--- config.mk ---
export PLATFORM = ihp-sg13g2
export DESIGN_NAME = led_scan_ctrl_flat
export DESIGN_NICKNAME = d
export VERILOG_FILES = /design/src/rtl/led_disp_pkg.sv /design/src/rtl/led_scan_ctrl_if.sv /design/src/rtl/led_slot_timer.sv /design/src/rtl/led_scan_ctrl.sv /design/src/flat_wrapper.sv
export SDC_FILE = /design/constraint.sdc
export NUM_CORES = 1
export LEC_CHECK = 0
export BUFFER_PORTS_ARGS = -buffer_cell sg13g2_buf_2
export CORE_UTILIZATION = 45
export CTS_CLUSTER_SIZE = 8
export DETAILED_ROUTE_END_ITERATION = 12
export PLACE_DENSITY = 0.73
export SYNTH_ARGS = -nofsm -noshare
export SYNTH_HDL_FRONTEND = slang
export SYNTH_SLANG_ARGS = --single-unit
--- constraint.sdc ---
create_clock -name clk -period 1.4 [get_ports clk]
set_clock_uncertainty 0.15 [all_clocks]
set_input_delay 0.14 -clock clk [delete_from_list [all_inputs] [get_ports clk]]
set_output_delay 0.14 -clock clk [all_outputs]
set_load 0.02 [all_outputs]
--- src/rtl/led_disp_pkg.sv ---
// led_disp_pkg: shared constants and state encoding
// for the multiplexed LED display controller.
package led_disp_pkg;

  localparam logic [3:0] BLANK_CODE = 4'hF;

  localparam int DEF_SLOT_CYC = 100000;
  localparam int DEF_GAP_CYC  = 1000;

  typedef enum logic {
    IDLE = 1'b0,
    SCAN = 1'b1
  } state_t;

endpackage

--- src/rtl/led_scan_ctrl_if.sv ---
// led_scan_ctrl_if: frame load valid/ready bundle
// between a frame source and the scan controller.
interface led_scan_ctrl_if #(
  parameter int NUM_DIGITS = 8
);

  logic                    load_valid;
  logic                    load_ready;
  logic [4*NUM_DIGITS-1:0] load_data;
  logic [NUM_DIGITS-1:0]   load_dp;

  modport master (
    output load_valid,
    output load_data,
    output load_dp,
    input  load_ready
  );

  modport slave (
    input  load_valid,
    input  load_data,
    input  load_dp,
    output load_ready
  );

endinterface

--- src/rtl/led_slot_timer.sv ---
// led_slot_timer: per-digit slot counter with
// dark-gap and last-cycle strobes.
module led_slot_timer
  import led_disp_pkg::*;
#(
  parameter int SLOT_CYC = DEF_SLOT_CYC,
  parameter int GAP_CYC  = DEF_GAP_CYC
) (
  input  logic clk,
  input  logic rst,
  input  logic i_run,
  output logic o_gap_active,
  output logic o_slot_end
);

  localparam int CW = $clog2(SLOT_CYC);
  localparam logic [CW-1:0] LAST = CW'(SLOT_CYC - 1);
  localparam logic [CW-1:0] GAP  = CW'(GAP_CYC);

  logic [CW-1:0] r_slot_cnt;

  always_ff @(posedge clk) begin
    if (rst || !i_run) begin
      r_slot_cnt <= '0;
    end else if (r_slot_cnt == LAST) begin
      r_slot_cnt <= '0;
    end else begin
      r_slot_cnt <= r_slot_cnt + 1'b1;
    end
  end

  assign o_gap_active = (r_slot_cnt < GAP);
  assign o_slot_end   = i_run && (r_slot_cnt == LAST);

endmodule

--- src/rtl/led_scan_ctrl.sv ---
// led_scan_ctrl: round-robin 7-seg digit scanner with tear-free
// frame loading. LED_SCAN_LZ_BLANK_EN enables leading-zero blanking.
module led_scan_ctrl
  import led_disp_pkg::*;
#(
  parameter int NUM_DIGITS = 8,
  parameter int SLOT_CYC   = DEF_SLOT_CYC,
  parameter int GAP_CYC    = DEF_GAP_CYC
) (
  input  logic                  clk,
  input  logic                  rst,
  led_scan_ctrl_if.slave        load,
  output logic [3:0]            digit_code,
  output logic                  dp_n,
  output logic [NUM_DIGITS-1:0] an_n,
  output logic                  frame_done
);

  localparam int DW = 4 * NUM_DIGITS;
  localparam int IW = $clog2(NUM_DIGITS);
  localparam logic [IW-1:0] LAST_IDX = IW'(NUM_DIGITS - 1);

  state_t r_state;
  state_t w_state_nxt;

  logic [IW-1:0]         r_idx;
  logic [DW-1:0]         r_frame;
  logic [NUM_DIGITS-1:0] r_frame_dp;
  logic [DW-1:0]         r_pend;
  logic [NUM_DIGITS-1:0] r_pend_dp;
  logic                  r_pend_vld;
  logic                  r_ready;

  logic                  w_gap;
  logic                  w_slot_end;
  logic                  w_frame_end;
  logic                  w_xfer;
  logic                  w_frame_ld;
  logic [DW-1:0]         w_src_data;
  logic [NUM_DIGITS-1:0] w_src_dp;
  logic [3:0]            w_cur_code;
  logic [3:0]            w_disp_code;

  logic [NUM_DIGITS-1:0] w_an_nxt;
  logic [3:0]            w_code_nxt;
  logic                  w_dpn_nxt;

  led_slot_timer #(
    .SLOT_CYC (SLOT_CYC),
    .GAP_CYC  (GAP_CYC)
  ) u_timer (
    .clk          (clk),
    .rst          (rst),
    .i_run        (r_state == SCAN),
    .o_gap_active (w_gap),
    .o_slot_end   (w_slot_end)
  );

  assign w_frame_end = w_slot_end && (r_idx == LAST_IDX);
  assign w_xfer      = load.load_valid && r_ready;
  assign load.load_ready = r_ready;

  // From IDLE the first frame bypasses the pending buffer.
  assign w_src_data = (r_state == IDLE) ? load.load_data : r_pend;
  assign w_src_dp   = (r_state == IDLE) ? load.load_dp   : r_pend_dp;
  assign w_frame_ld = ((r_state == IDLE) && w_xfer) ||
                      (w_frame_end && r_pend_vld);

  always_ff @(posedge clk) begin
    if (rst) begin
      r_state <= IDLE;
    end else begin
      r_state <= w_state_nxt;
    end
  end

  always_comb begin
    w_state_nxt = r_state;
    unique case (r_state)
      IDLE: if (w_xfer) w_state_nxt = SCAN;
      SCAN: w_state_nxt = SCAN;
      default: w_state_nxt = IDLE;
    endcase
  end

  always_ff @(posedge clk) begin
    if (rst || (r_state == IDLE)) begin
      r_idx <= '0;
    end else if (w_frame_end) begin
      r_idx <= '0;
    end else if (w_slot_end) begin
      r_idx <= r_idx + 1'b1;
    end
  end

  always_ff @(posedge clk) begin
    if (rst) begin
      r_frame    <= {NUM_DIGITS{BLANK_CODE}};
      r_frame_dp <= '0;
      r_pend     <= {NUM_DIGITS{BLANK_CODE}};
      r_pend_dp  <= '0;
      r_pend_vld <= 1'b0;
      r_ready    <= 1'b1;
    end else begin
      if (w_frame_ld) begin
        r_frame    <= w_src_data;
        r_frame_dp <= w_src_dp;
      end
      if (r_state == SCAN) begin
        if (w_frame_end && r_pend_vld) begin
          r_pend_vld <= 1'b0;
          r_ready    <= 1'b1;
        end
        if (w_xfer) begin
          r_pend     <= load.load_data;
          r_pend_dp  <= load.load_dp;
          r_pend_vld <= 1'b1;
          r_ready    <= 1'b0;
        end
      end
    end
  end

  assign w_cur_code = r_frame[{r_idx, 2'b00} +: 4];

`ifdef LED_SCAN_LZ_BLANK_EN
  logic [NUM_DIGITS-1:0] r_lz_mask;
  logic [NUM_DIGITS-1:0] w_lz_nxt;
  logic                  w_lz_run;

  // Mask travels with the frame it was computed from.
  always_comb begin
    w_lz_run = 1'b1;
    w_lz_nxt = '0;
    for (int i = NUM_DIGITS - 1; i > 0; i--) begin
      w_lz_run = w_lz_run &&
                 (w_src_data[4*i +: 4] == 4'h0) &&
                 !w_src_dp[i];
      w_lz_nxt[i] = w_lz_run;
    end
  end

  always_ff @(posedge clk) begin
    if (rst) begin
      r_lz_mask <= '0;
    end else if (w_frame_ld) begin
      r_lz_mask <= w_lz_nxt;
    end
  end

  assign w_disp_code = r_lz_mask[r_idx] ? BLANK_CODE : w_cur_code;
`else
  assign w_disp_code = w_cur_code;
`endif

  always_comb begin
    w_an_nxt   = '1;
    w_code_nxt = BLANK_CODE;
    w_dpn_nxt  = 1'b1;
    if ((r_state == SCAN) && !w_gap) begin
      w_an_nxt[r_idx] = 1'b0;
      w_code_nxt      = w_disp_code;
      w_dpn_nxt       = ~r_frame_dp[r_idx];
    end
  end

  always_ff @(posedge clk) begin
    if (rst) begin
      an_n       <= '1;
      digit_code <= BLANK_CODE;
      dp_n       <= 1'b1;
      frame_done <= 1'b0;
    end else begin
      an_n       <= w_an_nxt;
      digit_code <= w_code_nxt;
      dp_n       <= w_dpn_nxt;
      frame_done <= w_frame_end;
    end
  end

endmodule

--- src/flat_wrapper.sv ---
// flat-port wrapper written by rule: the top's interface ports become plain ports
module led_scan_ctrl_flat import led_disp_pkg::*;
#(
  parameter int NUM_DIGITS = 8,
  parameter int SLOT_CYC   = DEF_SLOT_CYC,
  parameter int GAP_CYC    = DEF_GAP_CYC
)
  (clk, rst, digit_code, dp_n, an_n, frame_done, load_load_valid, load_load_data, load_load_dp, load_load_ready);
  led_scan_ctrl_if #(.NUM_DIGITS(NUM_DIGITS)) load_i ();
  input  logic clk;
  input  logic rst;
  output logic [3:0] digit_code;
  output logic dp_n;
  output logic [NUM_DIGITS-1:0] an_n;
  output logic frame_done;
  input wire logic [$bits(load_i.load_valid)-1:0] load_load_valid;
  input wire logic [$bits(load_i.load_data)-1:0] load_load_data;
  input wire logic [$bits(load_i.load_dp)-1:0] load_load_dp;
  output wire logic [$bits(load_i.load_ready)-1:0] load_load_ready;
  assign load_i.load_valid = load_load_valid;
  assign load_i.load_data = load_load_data;
  assign load_i.load_dp = load_load_dp;
  assign load_load_ready = load_i.load_ready;
  led_scan_ctrl #(.NUM_DIGITS(NUM_DIGITS), .SLOT_CYC(SLOT_CYC), .GAP_CYC(GAP_CYC)) u_core (.clk(clk), .rst(rst), .load(load_i), .digit_code(digit_code), .dp_n(dp_n), .an_n(an_n), .frame_done(frame_done));
endmodule
==> key figures, run 1 <==
STA
  – FMAX: 699.8 MHz
  – Worst slew pin tran: 0.4037 ns
  – RSZ-0062 raised after global routing: yes
  – Max Slew Vio Count: 0
  – Max-fanout violation count: 1
  – Fin crit share: 102.1%
  – Min Tclk post-route: 1.429 ns
  – Hold Worst Slack: 0.1484 ns
  – Slack of the critical path: -0.02896 ns
  – Slew headroom: 83.90%
  – Hold Fails Final Rpt: 0
  – Final Setup Violations: 21

Clock network
  – CTS Buffer Depth: 3
  – Worst-Skew Late Latency: 0.36 ns
  – Reg clk slew, reported paths: 0.02 ns
  – TritonCTS buffer count: 49
  – Clock sinks: 117
  – CTS tree: built
  – Root Buffer: buf_8
  – H-Tree Depth: 5

Hold path
  – Critical hold path startpoint: u_core.r_pend_dp[4]
  – Hold Crit Class: flip-flop to flip-flop
  – Endpoint of the worst hold path: u_core.r_pend_dp[4]
  – Hold Path Depth: 2

Run status
  – Failing checks: max-fanout violations, negative setup slack
  – Run status: finished with violations

Floorplanning
  – Die span in y: 191.4 um
  – I/O Pins: 58
  – Tapcells: 0
  – Die X: 191.4 um
  – Die area: 36630 um2
  – Core ar.: 24180 um2
  – # rows: 41
  – Initial core utilization: 45.52%

Worst setup path
  – Worst setup SP type: flip-flop
  – Crit-path max FO: 7
  – CP Capture Type: flip-flop
  – FF-to-FF setup slack: -0.03 ns
  – Worst reg2reg path endpoint: u_core.r_frame[23]
  – Reg2reg start: u_core.u_timer.r_slot_cnt[11]
  – Critical Path RT: 1.49 ns
  – Worst path arrival time: 1.52 ns
  – Crit path kind: flip-flop to flip-flop
  – Worst R2R Path Depth: 7

Synthesis
  – Sequential-to-total area share from yosys stat: 52.08%
  – Synth top area cells: dfrbpq_1, mux2_1, nor2_1
  – Share of the synthesized area in the top cell type: 52.08%
  – Count of different cell masters after synthesis: 34
  – Synth area leader: dfrbpq_1
  – Synthesized area per cell: 18.85 um2
  – Flops & latches, synth: 117
  – Gate Count Post-Synth: 584
  – Top-count cell post-synth: dfrbpq_1
  – Main synth FF type: dfrbpq_1
  – Synthesis Warnings: 1
  – Synth cell count leaders: dfrbpq_1, nor2_1, nand2b_1, o21ai_1
  – Mapped Area: 11010 um2

Routing
  – Antenna-violating nets left: 0
  – Metal2 Wirelength: 11980 um
  – Highest routed layer: Metal4
  – Metal4 WL: 568 um
  – Vias: 5056
  – Drt drc: 0
  – Vias per std cell: 5.502
  – DR WL Metal3: 8343 um
  – WL/cell: 22.73 um
  – Routed WL: 20890 um
  – Initial DRC count: 261
  – Drt first pass iters: 4

Layout
  – Number of filler cells placed in the layout: 1177
  – Antenna diodes: 0
  – Post-Layout Cell Count: 919
  – Util after Layout: 62.88%
  – Final net count: 953
  – Share of layout cells above drive strength 1: 20.89%
  – Area grow syn2layout: 38.13%

Placement
  – IO buf count: 57
  – Pre-CTS WS: -0.04525 ns
  – Dpl cells: 801
  – GP Congestion: 0.5052
  – Dpl hpwl: 14580 um

Global route
  – Initial antenna violation count: 0
  – GRT Util Overall: 7.835%
  – Total grt overflow: 0
  – Vias in the first global route: 5375
  – First-pass GRT wire length: 33490 um
  – Largest net degree at the start of global routing: 17

Pwr
  – IR drop worst, VDD: 5726 uV
  – Switching pwr: 1682 uW
  – Sequential share of power: 45.4%
  – PD cells: 647.1 nW/um2
  – Clock power share: 48.0%
  – Logic pwr share: 6.6%
  – Internal: 8156 uW
  – Pleak: 0.6861 uW
  – Sw frac: 17.09%

Job
  – Max Cap Violations: 0
[cells by family (layout without fill, tap and decap cells)]
logic type      after synthesis  in the layout  share of synthesized area (%)
simple gates                257            257                          21.97
flops                       117            117                          52.08
compound gates               92             92                          8.572
buf+inv                      57            276                          6.166
mux                          43             43                          8.902
xor+xnor                     17             17                          2.242
other cells                   1            117                        0.06594
[how the worst max path moves through the flow]
stage | from | endpoint | slack (ns) | depth (start not counted)
after floorplan | u_core.r_idx[0] | u_core.r_frame_dp[3] | -0.002 | 7
after global placement | u_core.u_timer.r_slot_cnt[6] | u_core.r_frame_dp[3] | 0.02 | 6
after detailed placement | u_core.r_idx[0] | u_core.r_frame_dp[6] | -0.05 | 6
after CTS | u_core.u_timer.r_slot_cnt[14] | u_core.r_frame[13] | -0.05 | 8
after global routing | u_core.r_idx[0] | u_core.r_frame[19] | -0.07 | 8
final | u_core.u_timer.r_slot_cnt[11] | u_core.r_frame[23] | -0.03 | 7
[critical path: stages, from the launching register on]
cell	delay [ns]
dfrbpq_2	0.18
nor3_2	0.11
nand4_1	0.11
buf_2	0.11
or4_2	0.28
nand2_2	0.14
buf_4	0.15
a21oi_1	0.07
[what timing repair did]
| action | 4_1_cts | 5_1_grt |
|---|---|---|
| resized for setup | 17 | 19 |
| hold buffers | 42 | 0 |
| endpoints found under the hold margin | 83 | 0 |
| setup buffers | 1 | 15 |
| pin swaps | 17 | 11 |
| endpoints found under the setup margin | 39 | 77 |
[layout make-up]
type,count,area [um2],share of cell area [%]
Inverter,4,21.77,0.1432
Sequential cell,117,5739,37.75
Clock inverter,11,59.88,0.3938
Timing Repair Buffer,212,2379,15.65
Clock buffer,49,1504,9.894
Tie cell,117,849.1,5.585
Multi-Input combinational cell,409,4650,30.59
[registers in the layout (all words and copies together), names as in the netlist]
| name | cells |
|---|---|
| u_core.r_frame | 32 |
| u_core.r_pend | 32 |
| u_core.u_timer.r_slot_cnt | 17 |
| u_core.an_n | 8 |
| u_core.r_frame_dp | 8 |
| u_core.r_pend_dp | 8 |
| u_core.digit_code | 4 |
| u_core.r_idx | 3 |
| u_core.dp_n | 1 |
| u_core.frame_done | 1 |
| u_core.load.load_ready | 1 |
| u_core.r_pend_vld | 1 |
| u_core.r_state | 1 |
[placed cells by master, fill, tap and decap left out, drive strengths merged]
master / instances
mux4: 10
nor3: 20
or3: 4
xor2: 9
mux2: 33
and2: 4
tiehi: 117
a21oi: 45
nor2b: 11
or4: 1
or2: 32
dfrbpq: 117
inv: 15
nand4: 7
xnor2: 8
dlygate4sd3: 42
and4: 1
buf: 219
a221oi: 8
nand2b: 41
nand3: 8
nor2: 57
nor4: 35
nand2: 34
nand3b: 2
o21ai: 39
[per-layer routing]
metal   vias to the layer above  global-route usage [%]
Metal2                     2278                   20.75
Metal3                       88                   11.47
Metal5                        -                       0
Metal1                     2690                       -
Metal4                        0                  0.1340
[through the flow]
stage	TNS, ns	total power, uW	cell area, um2
floorplan	-0.01120	4882	11850
global placement	0	5022	12600
detailed placement	-0.4728	5035	12600
CTS	-1.116	9856	14990
global route	-1.671	10150	15200
finish	-0.1771	9838	15200
[power by group through the flow]
stage	Clock [uW]	Sequential (uW)	Combinational [uW]
finish	4720	4470	649
global route	4960	4480	710
CTS	4760	4470	625
detailed placement	0	4500	539
global placement	0	4490	530
floorplan	0	4480	405
No activity file was read; power rests on OpenSTA's default activity.
==> run 2, diff against run 1 <==
--- a/config.mk
+++ b/config.mk
@@ -10,6 +10,7 @@
 export CTS_CLUSTER_SIZE = 8
 export DETAILED_ROUTE_END_ITERATION = 12
 export PLACE_DENSITY = 0.73
+export SETUP_SLACK_MARGIN = 0.15
 export SYNTH_ARGS = -nofsm -noshare
 export SYNTH_HDL_FRONTEND = slang
 export SYNTH_SLANG_ARGS = --single-unit
==> run 2 against run 1 <==
  * Power up 0.79%
  * First-iteration DRC count down 9.2%
  * Critical path type unchanged
  * Clock power about the same
  * Largest cell class unchanged
  * Non-clock buffer count up 22
  * Via count up 0.65%
  * Highest routed layer is now Metal5
  * Sequential power about the same
  * Maximum frequency down 0.41%
  * The run still ends with max-fanout violations, negative setup slack unresolved
  * Die area unchanged
  * Register-to-register slack about the same
==> key figures, run 2 (synthesized netlist as in run 1, its figures left out) <==
Routing
  – Routed WL: 21740 um
  – Drt drc: 0
  – Vias per std cell: 5.408
  – WL/cell: 23.10 um
  – Initial DRC count: 237
  – Drt first pass iters: 4
  – Vias: 5089
  – Antenna-violating nets left: 0

STA
  – Worst slew pin tran: 0.2308 ns
  – Max Slew Vio Count: 0
  – Max-fanout violation count: 1
  – Fin crit share: 102.5%
  – Slew headroom: 90.80%
  – FMAX: 696.9 MHz
  – Final Setup Violations: 4
  – Hold Fails Final Rpt: 0
  – Min Tclk post-route: 1.435 ns
  – Slack of the critical path: -0.03485 ns
  – RSZ-0062 raised after global routing: yes
  – Hold Worst Slack: 0.1441 ns

Layout
  – Largest regs: u_core.r_frame x32, u_core.r_pend x32, u_core.u_timer.r_slot_cnt x17
  – Final net count: 975
  – Share of layout cells above drive strength 1: 29.33%
  – Antenna diodes: 0
  – Commonest non-fill, non-tap cell in the layout: tiehi
  – Area grow syn2layout: 46.77%
  – Most frequent cells in the layout: tiehi, dfrbpq_1, buf_2
  – Util after Layout: 66.81%

Floorplanning
  – Die span in y: 191.4 um
  – Tapcells: 0
  – Die X: 191.4 um
  – Core ar.: 24180 um2
  – I/O Pins: 58
  – Initial core utilization: 45.52%
  – # rows: 41
  – Die area: 36630 um2

Worst setup path
  – Worst R2R Path Depth: 6
  – Worst setup SP type: flip-flop
  – Crit-path max FO: 8
  – Worst reg2reg path endpoint: u_core.r_frame_dp[1]
  – Reg2reg start: u_core.u_timer.r_slot_cnt[2]
  – Crit path kind: flip-flop to flip-flop
  – Worst path arrival time: 1.53 ns
  – CP startpoint: u_core.u_timer.r_slot_cnt[2]
  – Slowest-stage cell, CP: or4_2
  – FF-to-FF setup slack: -0.03 ns
  – Critical Path RT: 1.49 ns
  – CP Capture Type: flip-flop
  – Crit path to: u_core.r_frame_dp[1]
  – Critical Path Max Stage Delay: 0.30 ns
  – Cell Chain, Critical Path: and4_1, nand2_2, or4_2, buf_8, a221oi_1, nor3_2

Placement
  – IO buf count: 57
  – GP Congestion: 0.4812
  – Dpl hpwl: 15040 um

Pwr
  – Pleak: 0.6502 uW
  – PD cells: 613.8 nW/um2
  – IR drop worst, VDD: 5875 uV

Run status
  – Failing checks: max-fanout violations, negative setup slack
  – Run status: finished with violations

Clock network
  – TritonCTS buffer count: 49
  – Root Buffer: buf_8
  – CTS Buffer Depth: 3
  – Reg clk slew, reported paths: 0.02 ns
  – CTS tree: built
  – H-Tree Depth: 5
  – Clock sinks: 117
  – Worst-Skew Late Latency: 0.37 ns

Global route
  – Largest net degree at the start of global routing: 17
  – Total grt overflow: 0
  – Vias in the first global route: 5354
  – Initial antenna violation count: 0
  – First-pass GRT wire length: 34080 um
  – GRT Util Overall: 7.968%

Hold path
  – Hold Crit Class: flip-flop to flip-flop

Job
  – Max Cap Violations: 0
## run 2: changes by cell type in the layout (fill, tap and decap cells not counted), sizes merged
cell	previous run	this run
buf	219	241
## run 2: repair_timing
action,4_1_cts,5_1_grt
pin swaps,26,29
resized for setup,50,48
gates cloned,0,0
setup buffers,22,9
hold buffers,42,0
endpoints found under the setup margin,100,103
hold endpoints to repair,83,0
## run 2: stage by stage
step           setup WS (ns)  cell area (um2)  total power [uW]  cells  setup TNS, ns
4_1_cts             -0.03343            15730              9920    932       -0.07233
3_3_place_gp        -0.02110            13010              5043    808       -0.05116
2_1_floorplan      -0.001613            12230              4912    700       -0.01120
6_report            -0.03485            16150              9916    941       -0.05356
3_5_place_dp        -0.06353            13010              5060    808        -0.6140
5_1_grt             -0.08398            16150             10220    941         -3.066
## run 2: where the power goes
part | switching (uW) | internal, uW
Clock | 1350 | 3400
Combinational | 333 | 355
Sequential | 55.5 | 4420
## run 2: per-layer routing
metal | wire (um) | GRT usage, % | vias to the layer above
Metal5 | 30 | 0 | -
Metal4 | 409 | 0 | 2
Metal3 | 8835 | 12.10 | 77
Metal2 | 12460 | 20.68 | 2273
Metal1 | - | - | 2737
## run 2: critical path, delay by kind of cell, from the launching register on
family | cells | cell delay (ns)
simple gates | 4 | 0.64
buf+inv | 1 | 0.11
compound gates | 1 | 0.23
flops | 1 | 0.19
## run 2: worst min path at each step
stage                               end                start  slack [ns]  cells after the start
finish              u_core.r_pend_dp[4]  u_core.r_pend_dp[4]        0.14                      2
global route        u_core.r_pend_dp[3]      load_load_dp[3]        0.15                      4
CTS                 u_core.r_pend_dp[4]  u_core.r_pend_dp[4]        0.15                      2
detailed placement  u_core.r_pend_dp[4]  u_core.r_pend_dp[4]        0.14                      2
global placement    u_core.r_pend_dp[4]  u_core.r_pend_dp[4]        0.13                      2
floorplan           u_core.r_pend_dp[0]      load_load_dp[0]         0.1                      2
## run 2: area by class of cell
type                            count  area (um2)
Timing Repair Buffer              234        2876
Sequential cell                   117        5737
Clock buffer                       49        1504
Inverter                            4       21.77
Clock inverter                     11       59.88
Tie cell                          117       849.1
Fill cell                        1085        8023
Multi-Input combinational cell    409        5106
==> run 3, diff against run 2 <==
--- a/config.mk
+++ b/config.mk
@@ -5,11 +5,12 @@
 export SDC_FILE = /design/constraint.sdc
 export NUM_CORES = 1
 export LEC_CHECK = 0
+export ABC_AREA = 1
 export BUFFER_PORTS_ARGS = -buffer_cell sg13g2_buf_2
 export CORE_UTILIZATION = 45
 export CTS_CLUSTER_SIZE = 8
 export DETAILED_ROUTE_END_ITERATION = 12
-export PLACE_DENSITY = 0.73
+export PLACE_DENSITY = 0.74
 export SETUP_SLACK_MARGIN = 0.15
 export SYNTH_ARGS = -nofsm -noshare
 export SYNTH_HDL_FRONTEND = slang
==> run 3 against run 2 <==
  * The run still ends with max-fanout violations, negative setup slack unresolved
  * Synthesized cell count rose by 13%
  * Combinational power up 13%
  * Die area shrank 6.4%
  * Utilization up 3.7 points
  * Routed wire length barely moved
  * Clock power about the same
  * Hold slack improved by 0.0034 ns
==> key figures, run 3 <==
Run status
  – Run status: finished with violations
  – Failing checks: max-fanout violations, negative setup slack

Layout
  – Post-Layout Cell Count: 1041
  – Share of layout cells above drive strength 1: 25.74%
  – Area grow syn2layout: 53.49%
  – Post-route cell area: 15570 um2
  – Util after Layout: 70.54%
  – Antenna diodes: 0
  – Number of filler cells placed in the layout: 923
  – Final net count: 1075
  – Commonest non-fill, non-tap cell in the layout: tiehi
  – Most frequent cells in the layout: tiehi, dfrbpq_1, inv_1
  – Largest regs: u_core.r_frame x32, u_core.r_pend x32, u_core.u_timer.r_slot_cnt x17

Routing
  – Metal2 Wirelength: 12170 um
  – Vias: 5451
  – Drt drc: 0
  – DR WL Metal3: 8474 um
  – Drt first pass iters: 5
  – Highest routed layer: Metal4
  – Metal4 WL: 1078 um
  – Antenna-violating nets left: 0
  – Initial DRC count: 341
  – Routed WL: 21720 um
  – WL/cell: 20.87 um
  – Vias per std cell: 5.236

STA
  – RSZ-0062 raised after global routing: yes
  – Max-fanout violation count: 1
  – Slew headroom: 90.92%
  – Fin crit share: 110.8%
  – Min Tclk post-route: 1.551 ns
  – Slack of the critical path: -0.1506 ns
  – FMAX: 644.9 MHz
  – Max Slew Vio Count: 0
  – Hold Fails Final Rpt: 0
  – Worst slew pin tran: 0.2276 ns
  – Final Setup Violations: 55

Synthesis
  – Post-synthesis xor/xnor area fraction: 0%
  – Flops & latches, synth: 117
  – Main synth FF type: dfrbpq_1
  – Post-synthesis simple-gate area fraction: 15.31%
  – Gate Count Post-Synth: 659
  – Top-count cell post-synth: dfrbpq_1
  – Synth top area cells: dfrbpq_1, a21oi_1, o21ai_1
  – Sequential-to-total area share from yosys stat: 56.49%
  – Post-synthesis compound-gate area fraction: 19.42%
  – Synthesized area per cell: 15.40 um2
  – Post-synthesis mux area share: 0%
  – Synth cell count leaders: dfrbpq_1, a21oi_1, inv_1, nor2_1, o21ai_1
  – Share of the synthesized area in the top cell type: 56.49%
  – Synth area leader: dfrbpq_1
  – Synthesis Warnings: 1
  – Largest family of logic cells by synthesized area: compound AO/OA/AOI/OAI gates
  – Count of different cell masters after synthesis: 26
  – Mapped Area: 10150 um2

Clock network
  – H-Tree Depth: 5
  – Worst-Skew Late Latency: 0.37 ns
  – CTS Buffer Depth: 3
  – Root Buffer: buf_8
  – CTS tree: built
  – TritonCTS buffer count: 49
  – Clock sinks: 117
  – Reg clk slew, reported paths: 0.03 ns

Floorplanning
  – # rows: 39
  – Initial core utilization: 45.96%
  – Die X: 185.2 um
  – Die span in y: 185.2 um
  – I/O Pins: 58
  – Die area: 34280 um2
  – Tapcells: 0
  – Core ar.: 22080 um2

Worst setup path
  – Crit-path max FO: 8
  – Critical Path RT: 1.48 ns
  – Worst path arrival time: 1.63 ns
  – Cell Chain, Critical Path: inv_2, nor3_2, nand4_1, nor3_2, nand4_1, nand2_2, buf_8, buf_8, buf_2, a21oi_1, o21ai_1
  – Critical Path Max Stage Delay: 0.19 ns
  – Slowest-stage cell, CP: dfrbpq_2
  – CP Capture Type: flip-flop
  – Worst setup SP type: flip-flop
  – Crit path kind: flip-flop to flip-flop

Placement
  – GP Congestion: 0.4834
  – IO buf count: 57
  – Dpl hpwl: 13980 um
  – Pre-CTS WS: -0.2341 ns
  – Dpl cells: 914
  – Placed Area: 12210 um2

Pwr
  – PD cells: 647.6 nW/um2
  – IR drop worst, VDD: 7068 uV
  – Pleak: 0.5596 uW
  – Total chip power: 10090 uW

Hold path
  – Hold Crit Class: flip-flop to flip-flop

Job
  – Max Cap Violations: 0

Global route
  – GRT Util Overall: 8.357%
  – Largest net degree at the start of global routing: 17
  – Initial antenna violation count: 0
  – Total grt overflow: 0
  – Vias in the first global route: 5398
  – First-pass GRT wire length: 33230 um
==> run 3: cell types whose count changed in the layout (fill, tap and decap cells not counted), sizes merged, moves of 13 or more <==
cell    before  now
nand2b      41    2
mux2        33    0
inv         15  108
a21oi       45  115
or2         32    0
o21ai       39   83
buf        241  254
nor2        57   83
nor4        35    3
==> run 3: repair_timing <==
| item | CTS | global route |
|---|---|---|
| setup endpoints to repair | 61 | 87 |
| pin swaps | 19 | 19 |
| hold buffers | 42 | 0 |
| hold endpoints to repair | 82 | 0 |
| setup buffers | 13 | 12 |
| gates resized for setup | 86 | 62 |
==> run 3: final timing paths <==
kind,start,to,slack (ns),cells after the start
min,u_core.r_pend[14],u_core.r_pend[14],0.15,2
min reg2reg,u_core.r_pend[14],u_core.r_pend[14],0.15,2
max reg2reg,u_core.u_timer.r_slot_cnt[7],u_core.r_frame[23],-0.15,11
max,u_core.u_timer.r_slot_cnt[7],u_core.r_frame[23],-0.15,11
==> run 3: stage by stage <==
stage                     hold slack (ns)  setup TNS (ns)
after floorplan                   0.09753        -0.05993
after CTS                          0.1503          -2.451
after global routing               0.1599          -12.98
after detailed placement           0.1437          -5.144
final                              0.1475          -5.462
after global placement             0.1344          -3.248
==> run 3: cell type report <==
type | instances | area, um2 | share of cell area [%]
inverters | 97 | 555.2 | 3.565
multi-input cells | 403 | 3966 | 25.47
repair buffers | 247 | 2892 | 18.57
clock inverters | 11 | 59.88 | 0.3845
flip-flops and latches | 117 | 5746 | 36.90
clock buffers | 49 | 1504 | 9.659
tie cells | 117 | 849.1 | 5.453
==> run 3: critical path, delay by kind of cell (launching register included) <==
family,cells,cell delay (ns)
flip-flops,1,0.19
AND/OR/NAND/NOR,5,0.63
buffers and inverters,4,0.30
AO/OA/AOI/OAI,2,0.14
==> run 3: kinds of logic after synthesis <==
group | after synthesis
buf+inv | 138
flops | 117
compound gates | 213
simple gates | 190
other cells | 1
==> run 3: power by group <==
| group | switching (uW) | internal (uW) | total [uW] |
|---|---|---|---|
| Combinational | 411 | 365 | 776 |
| Clock | 1330 | 3400 | 4730 |
| Sequential | 62.5 | 4520 | 4580 |
==> run 3: layer usage <==
metal | GRT usage (%) | vias up
Metal5 | 0 | -
Metal4 | 0.3536 | 0
Metal3 | 12.25 | 179
Metal2 | 21.88 | 2364
Metal1 | - | 2908
